File: config.mk
export PLATFORM = asap7
export DESIGN_NAME = vx_fetch_arbiter
export DESIGN_NICKNAME = d
export VERILOG_FILES = /design/src/rtl/vx_fetch_arbiter.sv
export SDC_FILE = /design/constraint.sdc
export NUM_CORES = 1
export LEC_CHECK = 0
export BUFFER_PORTS_ARGS = -buffer_cell BUFx4_ASAP7_75t_R
export CAP_MARGIN = 20
export CORE_ASPECT_RATIO = 1.25
export CORE_MARGIN = 1
export CORE_UTILIZATION = 35
export CORNER = BC
export CTS_CLUSTER_DIAMETER = 5
export DETAILED_ROUTE_END_ITERATION = 7
export GPL_ROUTABILITY_DRIVEN = 0
export PLACE_DENSITY_LB_ADDON = 0.25
export SLEW_MARGIN = 20
export SYNTH_ARGS = -nofsm -noshare
export SYNTH_HDL_FRONTEND = slang
export SYNTH_SLANG_ARGS = --single-unit
export TNS_END_PERCENT = 50
File: constraint.sdc
# times in ps, capacitances in fF
create_clock -name clk -period 235 [get_ports clk]
set_clock_uncertainty 20 [all_clocks]
set_input_delay 47 -clock clk [delete_from_list [all_inputs] [get_ports clk]]
set_output_delay 47 -clock clk [all_outputs]
set_load 1 [all_outputs]
File: src/rtl/vx_fetch_arbiter.sv
// Round-robin fetch scheduler: picks one eligible warp per cycle, registers its
// wid/PC/tmask/uuid for the fetch unit and locks the warp until its fetch response.
module vx_fetch_arbiter #(
    parameter int NUM_WARPS   = 4,
    parameter int NUM_THREADS = 4,
    parameter int PC_BITS     = 30,
    parameter int UUID_WIDTH  = 16,
    parameter int NW_WIDTH    = $clog2(NUM_WARPS)
) (
    input  logic                             clk,
    input  logic                             reset,
    input  logic [NUM_WARPS-1:0]             req_valid,
    input  logic [NUM_WARPS*PC_BITS-1:0]     req_pc,
    input  logic [NUM_WARPS*NUM_THREADS-1:0] req_tmask,
    output logic [NUM_WARPS-1:0]             req_ready,
    output logic                             out_valid,
    output logic [NW_WIDTH-1:0]              out_wid,
    output logic [PC_BITS-1:0]               out_pc,
    output logic [NUM_THREADS-1:0]           out_tmask,
    output logic [UUID_WIDTH-1:0]            out_uuid,
    input  logic                             out_ready,
    input  logic                             rsp_valid,
    input  logic [NW_WIDTH-1:0]              rsp_wid,
    output logic                             busy,
    output logic                             err
);

    logic [NUM_WARPS-1:0]  inflight;
    logic [NUM_WARPS-1:0]  inflight_next;
    logic [NUM_WARPS-1:0]  eligible;
    logic [NW_WIDTH-1:0]   rr_last;
    logic [UUID_WIDTH-1:0] uuid_cnt;
    logic [NW_WIDTH-1:0]   grant_wid;
    logic                  grant_any;
    logic                  grant;
    logic                  load;
    logic                  rsp_hit;
    logic                  rsp_bad;

    assign eligible = req_valid & ~inflight;
    assign load     = ~out_valid | out_ready;
    // Gated by reset so no request is reported consumed while the block is held in reset.
    assign grant    = load & grant_any & ~reset;
    assign rsp_hit  = rsp_valid & inflight[rsp_wid];
    assign rsp_bad  = rsp_valid & ~inflight[rsp_wid];
    assign busy     = (|inflight) | out_valid;

    // Scan rr_last+1 .. rr_last+NUM_WARPS; the last step wraps back to rr_last itself.
    always_comb begin
        logic [NW_WIDTH-1:0] idx;
        // NOTE: every variable assigned in always_comb gets a default first, so no path infers a latch.
        grant_any = 1'b0;
        grant_wid = '0;
        idx       = '0;
        for (int i = 1; i <= NUM_WARPS; i++) begin
            idx = rr_last + NW_WIDTH'(i);
            if (!grant_any && eligible[idx]) begin
                grant_any = 1'b1;
                grant_wid = idx;
            end
        end
    end

    always_comb begin
        req_ready = '0;
        for (int w = 0; w < NUM_WARPS; w++) begin
            req_ready[w] = grant && (grant_wid == NW_WIDTH'(w));
        end
    end

    // Grant and response never target the same warp, so the order of these two updates is free.
    always_comb begin
        inflight_next = inflight;
        if (rsp_hit) inflight_next[rsp_wid] = 1'b0;
        if (grant)   inflight_next[grant_wid] = 1'b1;
    end

    always_ff @(posedge clk or posedge reset) begin
        if (reset) begin
            inflight <= '0;
            err      <= 1'b0;
        end else begin
            // NOTE: sequential state uses non-blocking assignments so every flop samples pre-edge values.
            inflight <= inflight_next;
            if (rsp_bad) err <= 1'b1;
        end
    end

    always_ff @(posedge clk or posedge reset) begin
        if (reset) begin
            out_valid <= 1'b0;
            out_wid   <= '0;
            out_pc    <= '0;
            out_tmask <= '0;
            out_uuid  <= '0;
            uuid_cnt  <= '0;
            rr_last   <= NW_WIDTH'(NUM_WARPS - 1);
        end else if (load) begin
            out_valid <= grant;
            if (grant) begin
                out_wid   <= grant_wid;
                out_pc    <= req_pc[int'(grant_wid)*PC_BITS +: PC_BITS];
                out_tmask <= req_tmask[int'(grant_wid)*NUM_THREADS +: NUM_THREADS];
                out_uuid  <= uuid_cnt;
                uuid_cnt  <= uuid_cnt + UUID_WIDTH'(1);
                rr_last   <= grant_wid;
            end
        end
    end

endmodule

Yosys cells after proc, flatten, opt, wreduce, memory -nomap -nowiden
Cells that the tools add are included.
Cells by class
  multipliers: 1
  shift-type cells: 2
  add/sub/neg operators: 4
  order comparisons: 8
  bitwise operators: 14
  equality and inequality tests: 3
  reductions and logical operators: 15
  multiplexer cells: 24
Operators with widths (count)
  indexed part select 120 x 8 -> 30 bit: 1
  less-than comparator 2 x 3 -> 1 bit (second input constant): 6
  adder 16 x 1 -> 16 bit (second input constant): 1
  indexed part select 16 x 5 -> 4 bit: 1
  2-to-1 mux 1 bit: 11
  binary-select mux 1 bit (select 2 bit): 5
  logical AND 1 bit: 9
  AND 4 bit: 2
  2-to-1 mux 2 bit: 4
  2-to-1 mux 4 bit: 2
  inverter 4 bit: 2
  multiplier 2 x 4 -> 6 bit (second input constant): 1
  adder 2 bit (second input constant): 2
  AND 1 bit: 4
  demux 1 bit (select 2 bit): 2
  equality test 2 bit (second input constant): 2
  greater-or-equal comparator 2 x 1 -> 1 bit (second input constant): 2
  bitwise OR 4 bit: 1
  OR reduction 4 bit: 1
  zero test 1 bit: 3
  inverter 1 bit: 3
  adder 2 x 1 -> 2 bit (second input constant): 1
  equality test 2 x 1 -> 1 bit (second input constant): 1
  zero test 2 bit: 1
  other kinds (2): 3
Storage, ports and cells
  output and inout bits: 59
  register bits: 76
  word-level logic and storage cells: 80
  bits of input ports: 146

Depth between registers and ports, before layout
Gate-level depths: netlist (run 1).
  word-level depth: 20
  depth in mapped cells: 8
  mapped depth without buffers: 5

Worst setup path after synthesis (run 1)
No wires, ideal clock.
  kind: register to register
  start: register uuid_cnt[0]
  end: register uuid_cnt[15]
  setup slack: -29.7 ps
  stages on the path, launching flop included: 7
  path buffers: 1
  data required time: 200.3 ps
  library setup time: 14.7 ps
  arrival time: 230.1 ps
  clock period less this slack: 264.7 ps
  cell sequence: DFFASRHQNx1 OR5x1 OR3x2 OR5x1 BUFx3 OR5x1 XOR2x2
On the way
  word-level cells in the longest chain between the ends: 1
RTL lines
  from (decl): line 32  | logic [UUID_WIDTH-1:0] uuid_cnt;
  from (signal assigned): line 105  | uuid_cnt <= uuid_cnt + UUID_WIDTH'(1);
  adder 16 x 1 -> 16 bit: line 105
Every way passes these cells.
A chain may end at the register's enable or synchronous reset.

Final worst setup path (run 1)
  start: register inflight[2]
  end: output port req_ready[3]
On the way
  word-level cells in the longest chain between the ends: 17
  elaborated cells between the ends (all ways): 28
  classes of those cells: eq/ne (1); mux (16); bitwise (4); reduce/logical (7)
RTL lines
  from (decl): line 28  | logic [NUM_WARPS-1:0] inflight;
  from (signal assigned): line 84  | inflight <= inflight_next;
  inverter 4 bit (*): line 40  | assign eligible = req_valid & ~inflight;
  AND 4 bit (*): line 40
  binary-select mux 1 bit (select 2 bit): line 57  | if (!grant_any && eligible[idx]) begin
  2-to-1 mux 1 bit (not written as such): line 57
  2-to-1 mux 1 bit: line 57
  zero test 1 bit: line 57
  logical AND 1 bit: line 57
  2-to-1 mux 1 bit: line 57
  zero test 1 bit: line 57
  logical AND 1 bit: line 57
  2-to-1 mux 1 bit: line 57
  zero test 1 bit: line 57
  logical AND 1 bit: line 57
  2-to-1 mux 1 bit: line 57
  AND 1 bit (2 in series): line 43  | assign grant = load & grant_any & ~reset;
  logical AND 1 bit (*): line 67  | req_ready[w] = grant && (grant_wid == NW_WIDTH'(w));
  to (decl): line 15  | output logic [NUM_WARPS-1:0] req_ready,
Every way passes the cells marked *; elsewhere a longest branch is shown, timed or not. The select of a mux whose other input is x is not followed.

==> impl_metrics.toml, run 1 <==
[outcome]
outcome = "complete, but fails checks"
violations = "negative setup slack"

[floorplanning]
fp.dieW_um = 15.01
core-area_um2 = 206.5
die_h_um = 18.27
num_rows = 59
initial_utilization_pct = 35.89
dieArea_um2 = 274.2
ioPinCount = 205

[pwr]
cellPowerDensity_nw_per_um2 = 34640
irDropWorstVdd_uv = 9027
p_leak_nw = 61.00

[global_routing]
grt-ovfl-total = 0
grt_pass1_vias = 6048
grt.total_usage_pct = 8.780
grt_pass1_wl_um = 3066
grt_start_max_net_pins = 36

[routing]
wire_per_inst_um = 2.082
drt-initial-drc-count = 204
vias_per_cell = 6.357
drt_pass1_iterations = 4
drcViolationCount = 0
routed_wl_um = 1974
vias = 6026
ant_nets = 0

[timing]
setup_viol = 39
slew_viol_final = 0
period_minus_slack_ps = 279.5
setup_ws_ps = -44.50
slew_headroom_pct = 82.84
finalCritPeriodShare_pct = 118.9
max_slew.worst_pin.slew_ps = 54.92
finalHoldViolations = 0
rsz0062_at_grt = "yes"
clock.fmax_ghz = 3.578

[logic_synthesis]
netlist_instances = 501
avgSynthCellArea_um2 = 0.1479
ys_seq_elements = 76
synth_top_area_share_pct = 38.88
synth_commonest_cells = "AND2x2, DFFASRHQNx1, AO221x1"
yosysSeqAreaShare_pct = 38.88
ys_types = 34
yosys_warnings = 1
synth.most_common_cell = "AND2x2"
synth_area_leader_cell = "DFFASRHQNx1"
netlist_area_um2 = 74.10
async_flop_share_pct = 100.0
synth_area_leaders = "DFFASRHQNx1, AO221x1, AND2x2, AO31x2, BUFx2"
synthFlopType = "DFFASRHQNx1"

[final_layout]
post-route-util_pct = 52.86
area_growth_pct = 47.28
instances_no_fill = 948
fin_nets = 972
stdcell_area_um2 = 109.1
drive_above_1_share_pct = 58.31
antenna_cells = 0

[place]
dp.cells = 912
dpl-instance-area_um2 = 104.2
dp_hpwl_um = 1572
io_buffers = 204
dp_slack_ps = -13.72

[critical_path]
crit_family = "flip-flops"
r2r_start = "inflight[2]"
end_kind = "output pin"
r2r_end = "out_pc[12]"
cp-start-kind = "flop"
r2r_slack_ps = -12
cp.depth = 6
crit_type = "flop to output pin"
arrival_ps = 213
crit_path_start = "inflight[2]"
cpPeakStageDelay_ps = 56
slowest_stage = "DFFASRHQNx1"
timing.critical_path.buf_inv = 2
path_cells = "AOI22x1 > BUFx3 > AOI21x1 > OA21x2 > AND3x1 > BUFx4f"
required_ps = 168
worstSetupEndpoint = "req_ready[3]"
crit_fanout = 6
reg2reg_depth = 9

[clocking]
htree_num_levels = 3
tritoncts = "built"
clk_latency_ps = 47
clk_pin_slew_ps = 18
cts_sinks = 76
clock_path_buffers = 2
cts_inserted_buffers = 9
root_buffer = "BUFx4"

[hold_path]
hold_class = "input pin to async pin"

[flow_run]
drv_cap = 0
worst register-to-register path, stage by stage, from the launching register on:
cell	delay [ps]
DFFASRHQNx1	56
BUFx3	22
AOI22x1	12
OAI21x1	17
OAI21x1	14
BUFx3	20
BUFx6f	15
BUFx6f	17
AO221x1	25
AO31x2	17
kinds of logic (layout without fill, tap and decap cells):
family | Yosys count | count (layout) | synth area share, %
and+or+nand+nor | 162 | 162 | 19.74
AOI/OAI and AO/OA | 141 | 141 | 30.17
buffers and inverters | 107 | 361 | 8.127
DFF | 76 | 76 | 38.88
xor gates and xnor gates | 14 | 14 | 3.030
other | 1 | 76 | 0.05903
power breakdown:
| part | internal [mW] | total (mW) | switching [mW] |
|---|---|---|---|
| Sequential | 0.808 | 0.922 | 0.114 |
| Combinational | 1.47 | 2.54 | 1.07 |
| Clock | 0.152 | 0.323 | 0.172 |
| Total | 2.43 | 3.78 | 1.35 |
registers in the layout (all words and copies together), names as in the netlist:
register,count
rr_last,2
out_valid,1
inflight,4
out_tmask,4
err,1
out_uuid,16
out_pc,30
uuid_cnt,16
out_wid,2
layout by cell type, fill, tap and decap left out, types with 3 or more instances in the layout:
| cell type | count |
|---|---|
| NOR2x1 | 5 |
| BUFx6f | 17 |
| INVx1 | 63 |
| TIEHIx1 | 76 |
| OAI21x1 | 8 |
| BUFx3 | 54 |
| BUFx12f | 4 |
| DFFASRHQNx1 | 76 |
| BUFx4f | 5 |
| AO21x1 | 3 |
| BUFx4 | 209 |
| AOI22x1 | 3 |
| XNOR2x2 | 4 |
| NAND2x1 | 22 |
| AND2x2 | 105 |
| OR5x1 | 3 |
| XOR2x2 | 10 |
| AND3x1 | 4 |
| OA21x2 | 17 |
| OR3x1 | 5 |
| AO31x2 | 34 |
| AO221x1 | 69 |
through the flow:
stage | hold WS [ps] | TNS, ps | power [mW]
4_1_cts | 6.164 | -431.1 | 3.769
2_1_floorplan | 15.90 | -100.1 | 2.520
3_3_place_gp | 17.40 | -336.7 | 3.236
5_1_grt | 5.223 | -659.2 | 3.919
3_5_place_dp | 17.39 | -390.6 | 3.255
6_report | 7.280 | -492.4 | 3.780
what timing repair did:
action,4_1_cts,5_1_grt
setup endpoints to repair,42,57
hold endpoints to repair,1,0
pin swaps,29,13
hold buffers,1,0
setup buffers,15,2
cloned,3,1
gates resized for setup,22,8
how the worst min path moves through the flow:
| stage | slack [ps] | from | end |
|---|---|---|---|
| after detailed placement | 17 | err | err |
| after CTS | 6 | reset | out_valid |
| after floorplan | 16 | err | err |
| after global placement | 17 | err | err |
| after global routing | 5 | reset | out_valid |
| final | 7 | reset | out_valid |
routing by layer:
metal,up-vias,wire length [µm],GRT usage [%]
M6,0,0,0
M4,142,198,3.886
M3,409,922,17.02
M7,-,0,0
M1,2329,-,-
M5,0,182,5.617
M2,3146,670,16.94
layout make-up:
type / count / area, µm²
clock buffers: 12 / 1.400
well taps: 118 / 3.441
repair buffers: 282 / 29.52
multi-input cells: 317 / 39.57
fillers: 1127 / 97.32
tie cells: 76 / 3.324
clock inverters: 3 / 0.2479
inverters: 64 / 2.814
flip-flops and latches: 76 / 28.81
Note: power is estimated with default switching activity, not from simulation.
==> run 2, diff against run 1 <==
==> constraint.sdc (replaced) <==
# times in ps, capacitances in fF
create_clock -name clk -period 235 [get_ports clk]
set_clock_uncertainty 20 [all_clocks]
set_input_delay 11.75 -clock clk [delete_from_list [all_inputs] [get_ports clk]]
set_output_delay 11.75 -clock clk [all_outputs]
set_load 1 [all_outputs]
==> run 2 against run 1 <==
Against the previous run: the flow still finishes with violations (negative setup slack); critical path depth up 1; clock power up 20%; clock-buffer cell count unchanged; worst hold slack worse by 5.5 ps; routed wire length up 21%; die area unchanged; sequential power about the same; cell count up 24%; critical endpoint is now req_ready[1].
==> impl_metrics.toml, run 2 (same netlist as run 1, synthesis figures left out) <==
[final_layout]
antenna_cells = 0
final_common_cell = "BUFx2"
nFillCells = 933
drive_above_1_share_pct = 67.61
fin_nets = 1203
area_growth_pct = 73.02
instances_no_fill = 1180
largestRegisters = "out_pc: 30 flops, out_uuid: 16 flops, uuid_cnt: 16 flops"
regMostFlops = "out_pc"
largest_register_ffs = 30
final_cell_mix = "BUFx2, BUFx4, AND2x2"
post-route-util_pct = 62.10

[global_routing]
grt.total_usage_pct = 9.854
grt_pass1_vias = 7067
grt-ovfl-total = 0
grt_pass1_wl_um = 3447
grt_start_max_net_pins = 46

[floorplanning]
ioPinCount = 205
initial_utilization_pct = 35.89
num_rows = 59
die_h_um = 18.27
core-area_um2 = 206.5
dieArea_um2 = 274.2
fp.dieW_um = 15.01

[flow_run]
drv_cap = 0

[critical_path]
reg2reg_depth = 9
slowest_stage = "DFFASRHQNx1"
arrival_ps = 222
crit_top_cell = "BUFx3"
crit_fanout = 6
cpPeakStageDelay_ps = 51
cp-start-kind = "flop"
required_ps = 203
crit_type = "flop to output pin"
path_cells = "AOI22x1 > BUFx3 > NOR3x2 > OR3x1 > BUFx3 > AND3x4 > BUFx6f"
end_kind = "output pin"

[pwr]
p_leak_nw = 72.71
power_switching_mw = 1.463
seqPwrFrac_pct = 22.7
combPwrFrac_pct = 67.8
cellPowerDensity_nw_per_um2 = 31610
p_int_mw = 2.589
irDropWorstVdd_uv = 8573
power_frac_clock_pct = 9.5
switching_share_pct = 36.11

[place]
dp_slack_ps = -6.058
dp_hpwl_um = 1566
dp.cells = 892
io_buffers = 204

[timing]
finalCritPeriodShare_pct = 107.9
fin_setup_tns_ps = -200.3
period_minus_slack_ps = 253.5
slew_headroom_pct = 80.16
slew_viol_final = 0
rsz0062_at_grt = "yes"
finalHoldViolations = 0
setup_viol = 32
setup_ws_ps = -18.47
max_slew.worst_pin.slew_ps = 63.48
clock.fmax_ghz = 3.945

[routing]
vias_per_cell = 6.267
ant_nets = 0
routed_wl_um = 2390
wire_per_inst_um = 2.025
drcViolationCount = 0
drt-initial-drc-count = 235
vias = 7395
drt_pass1_iterations = 7

[clocking]
clock_path_buffers = 2
htree_num_levels = 3
root_buffer = "BUFx4"
clk_pin_slew_ps = 20
tritoncts = "built"
clk_latency_ps = 49
cts_inserted_buffers = 9
cts_sinks = 76

[outcome]
outcome = "complete, but fails checks"
violations = "negative setup slack"

[hold_path]
holdPathStages = 5
hold_class = "input pin to flop"
-- run 2: cell type report --
class	count	area, µm²	share of cell area [%]
repair buffers	513	47.43	37.00
multi-input cells	317	39.93	31.15
flip-flops and latches	76	28.81	22.47
well taps	118	3.441	2.684
tie cells	76	3.324	2.593
inverters	64	2.814	2.195
clock buffers	12	1.618	1.262
clock inverters	4	0.8311	0.6482
-- run 2: path summary, 6_finish.rpt --
check	startpoint	endpoint	slack (ps)
setup / recovery	inflight[1]	req_ready[1]	-18
hold / removal	req_pc[24]	out_pc[24]	2
min in group asynchronous	reset	out_pc[18]	10
setup reg to reg	inflight[3]	out_pc[12]	-7
max in group asynchronous	reset	rr_last[1]	145
hold reg to reg	out_wid[1]	out_wid[1]	19
-- run 2: critical path, delay by kind of cell, from the launching register on --
kind | cells | cell delay [ps]
AO/OA/AOI/OAI | 1 | 15
buffers and inverters | 3 | 48
AND/OR/NAND/NOR | 3 | 57
flip-flops | 1 | 51
-- run 2: metal layers --
metal | vias up | track usage, % | routed length (µm)
M1 | 2792 | - | -
M2 | 3878 | 18.33 | 777
M3 | 579 | 20.56 | 1195
M4 | 146 | 4.675 | 259
M5 | 0 | 4.771 | 157
M6 | 0 | 0 | 0
M7 | - | 0 | 0
-- run 2: metrics by stage --
| step | hold WS [ps] | total power [mW] | cell area [µm²] |
|---|---|---|---|
| finish | 1.757 | 4.052 | 128.2 |
| global route | -0.001797 | 4.180 | 128.2 |
| CTS | -12.16 | 3.790 | 121.1 |
| floorplan | -1.347 | 2.522 | 77.38 |
| global placement | 11.89 | 3.140 | 102.7 |
| detailed placement | 12.38 | 3.163 | 102.7 |
-- run 2: power groups by stage --
stage	logic, mW	registers, mW	clock network, mW
2_1_floorplan	1.57	0.949	0
3_3_place_gp	2.21	0.934	0
3_5_place_dp	2.23	0.936	0
4_1_cts	2.48	0.919	0.389
5_1_grt	2.84	0.931	0.404
6_report	2.75	0.919	0.386
-- run 2: timing repair --
| item | 4_1_cts | 5_1_grt |
|---|---|---|
| setup buffers | 17 | 7 |
| endpoints found under the setup margin | 6 | 57 |
| endpoints found under the hold margin | 73 | 34 |
| hold buffers | 186 | 56 |
| gates resized for setup | 18 | 30 |
| gates cloned | 2 | 7 |
| pin swaps | 14 | 12 |
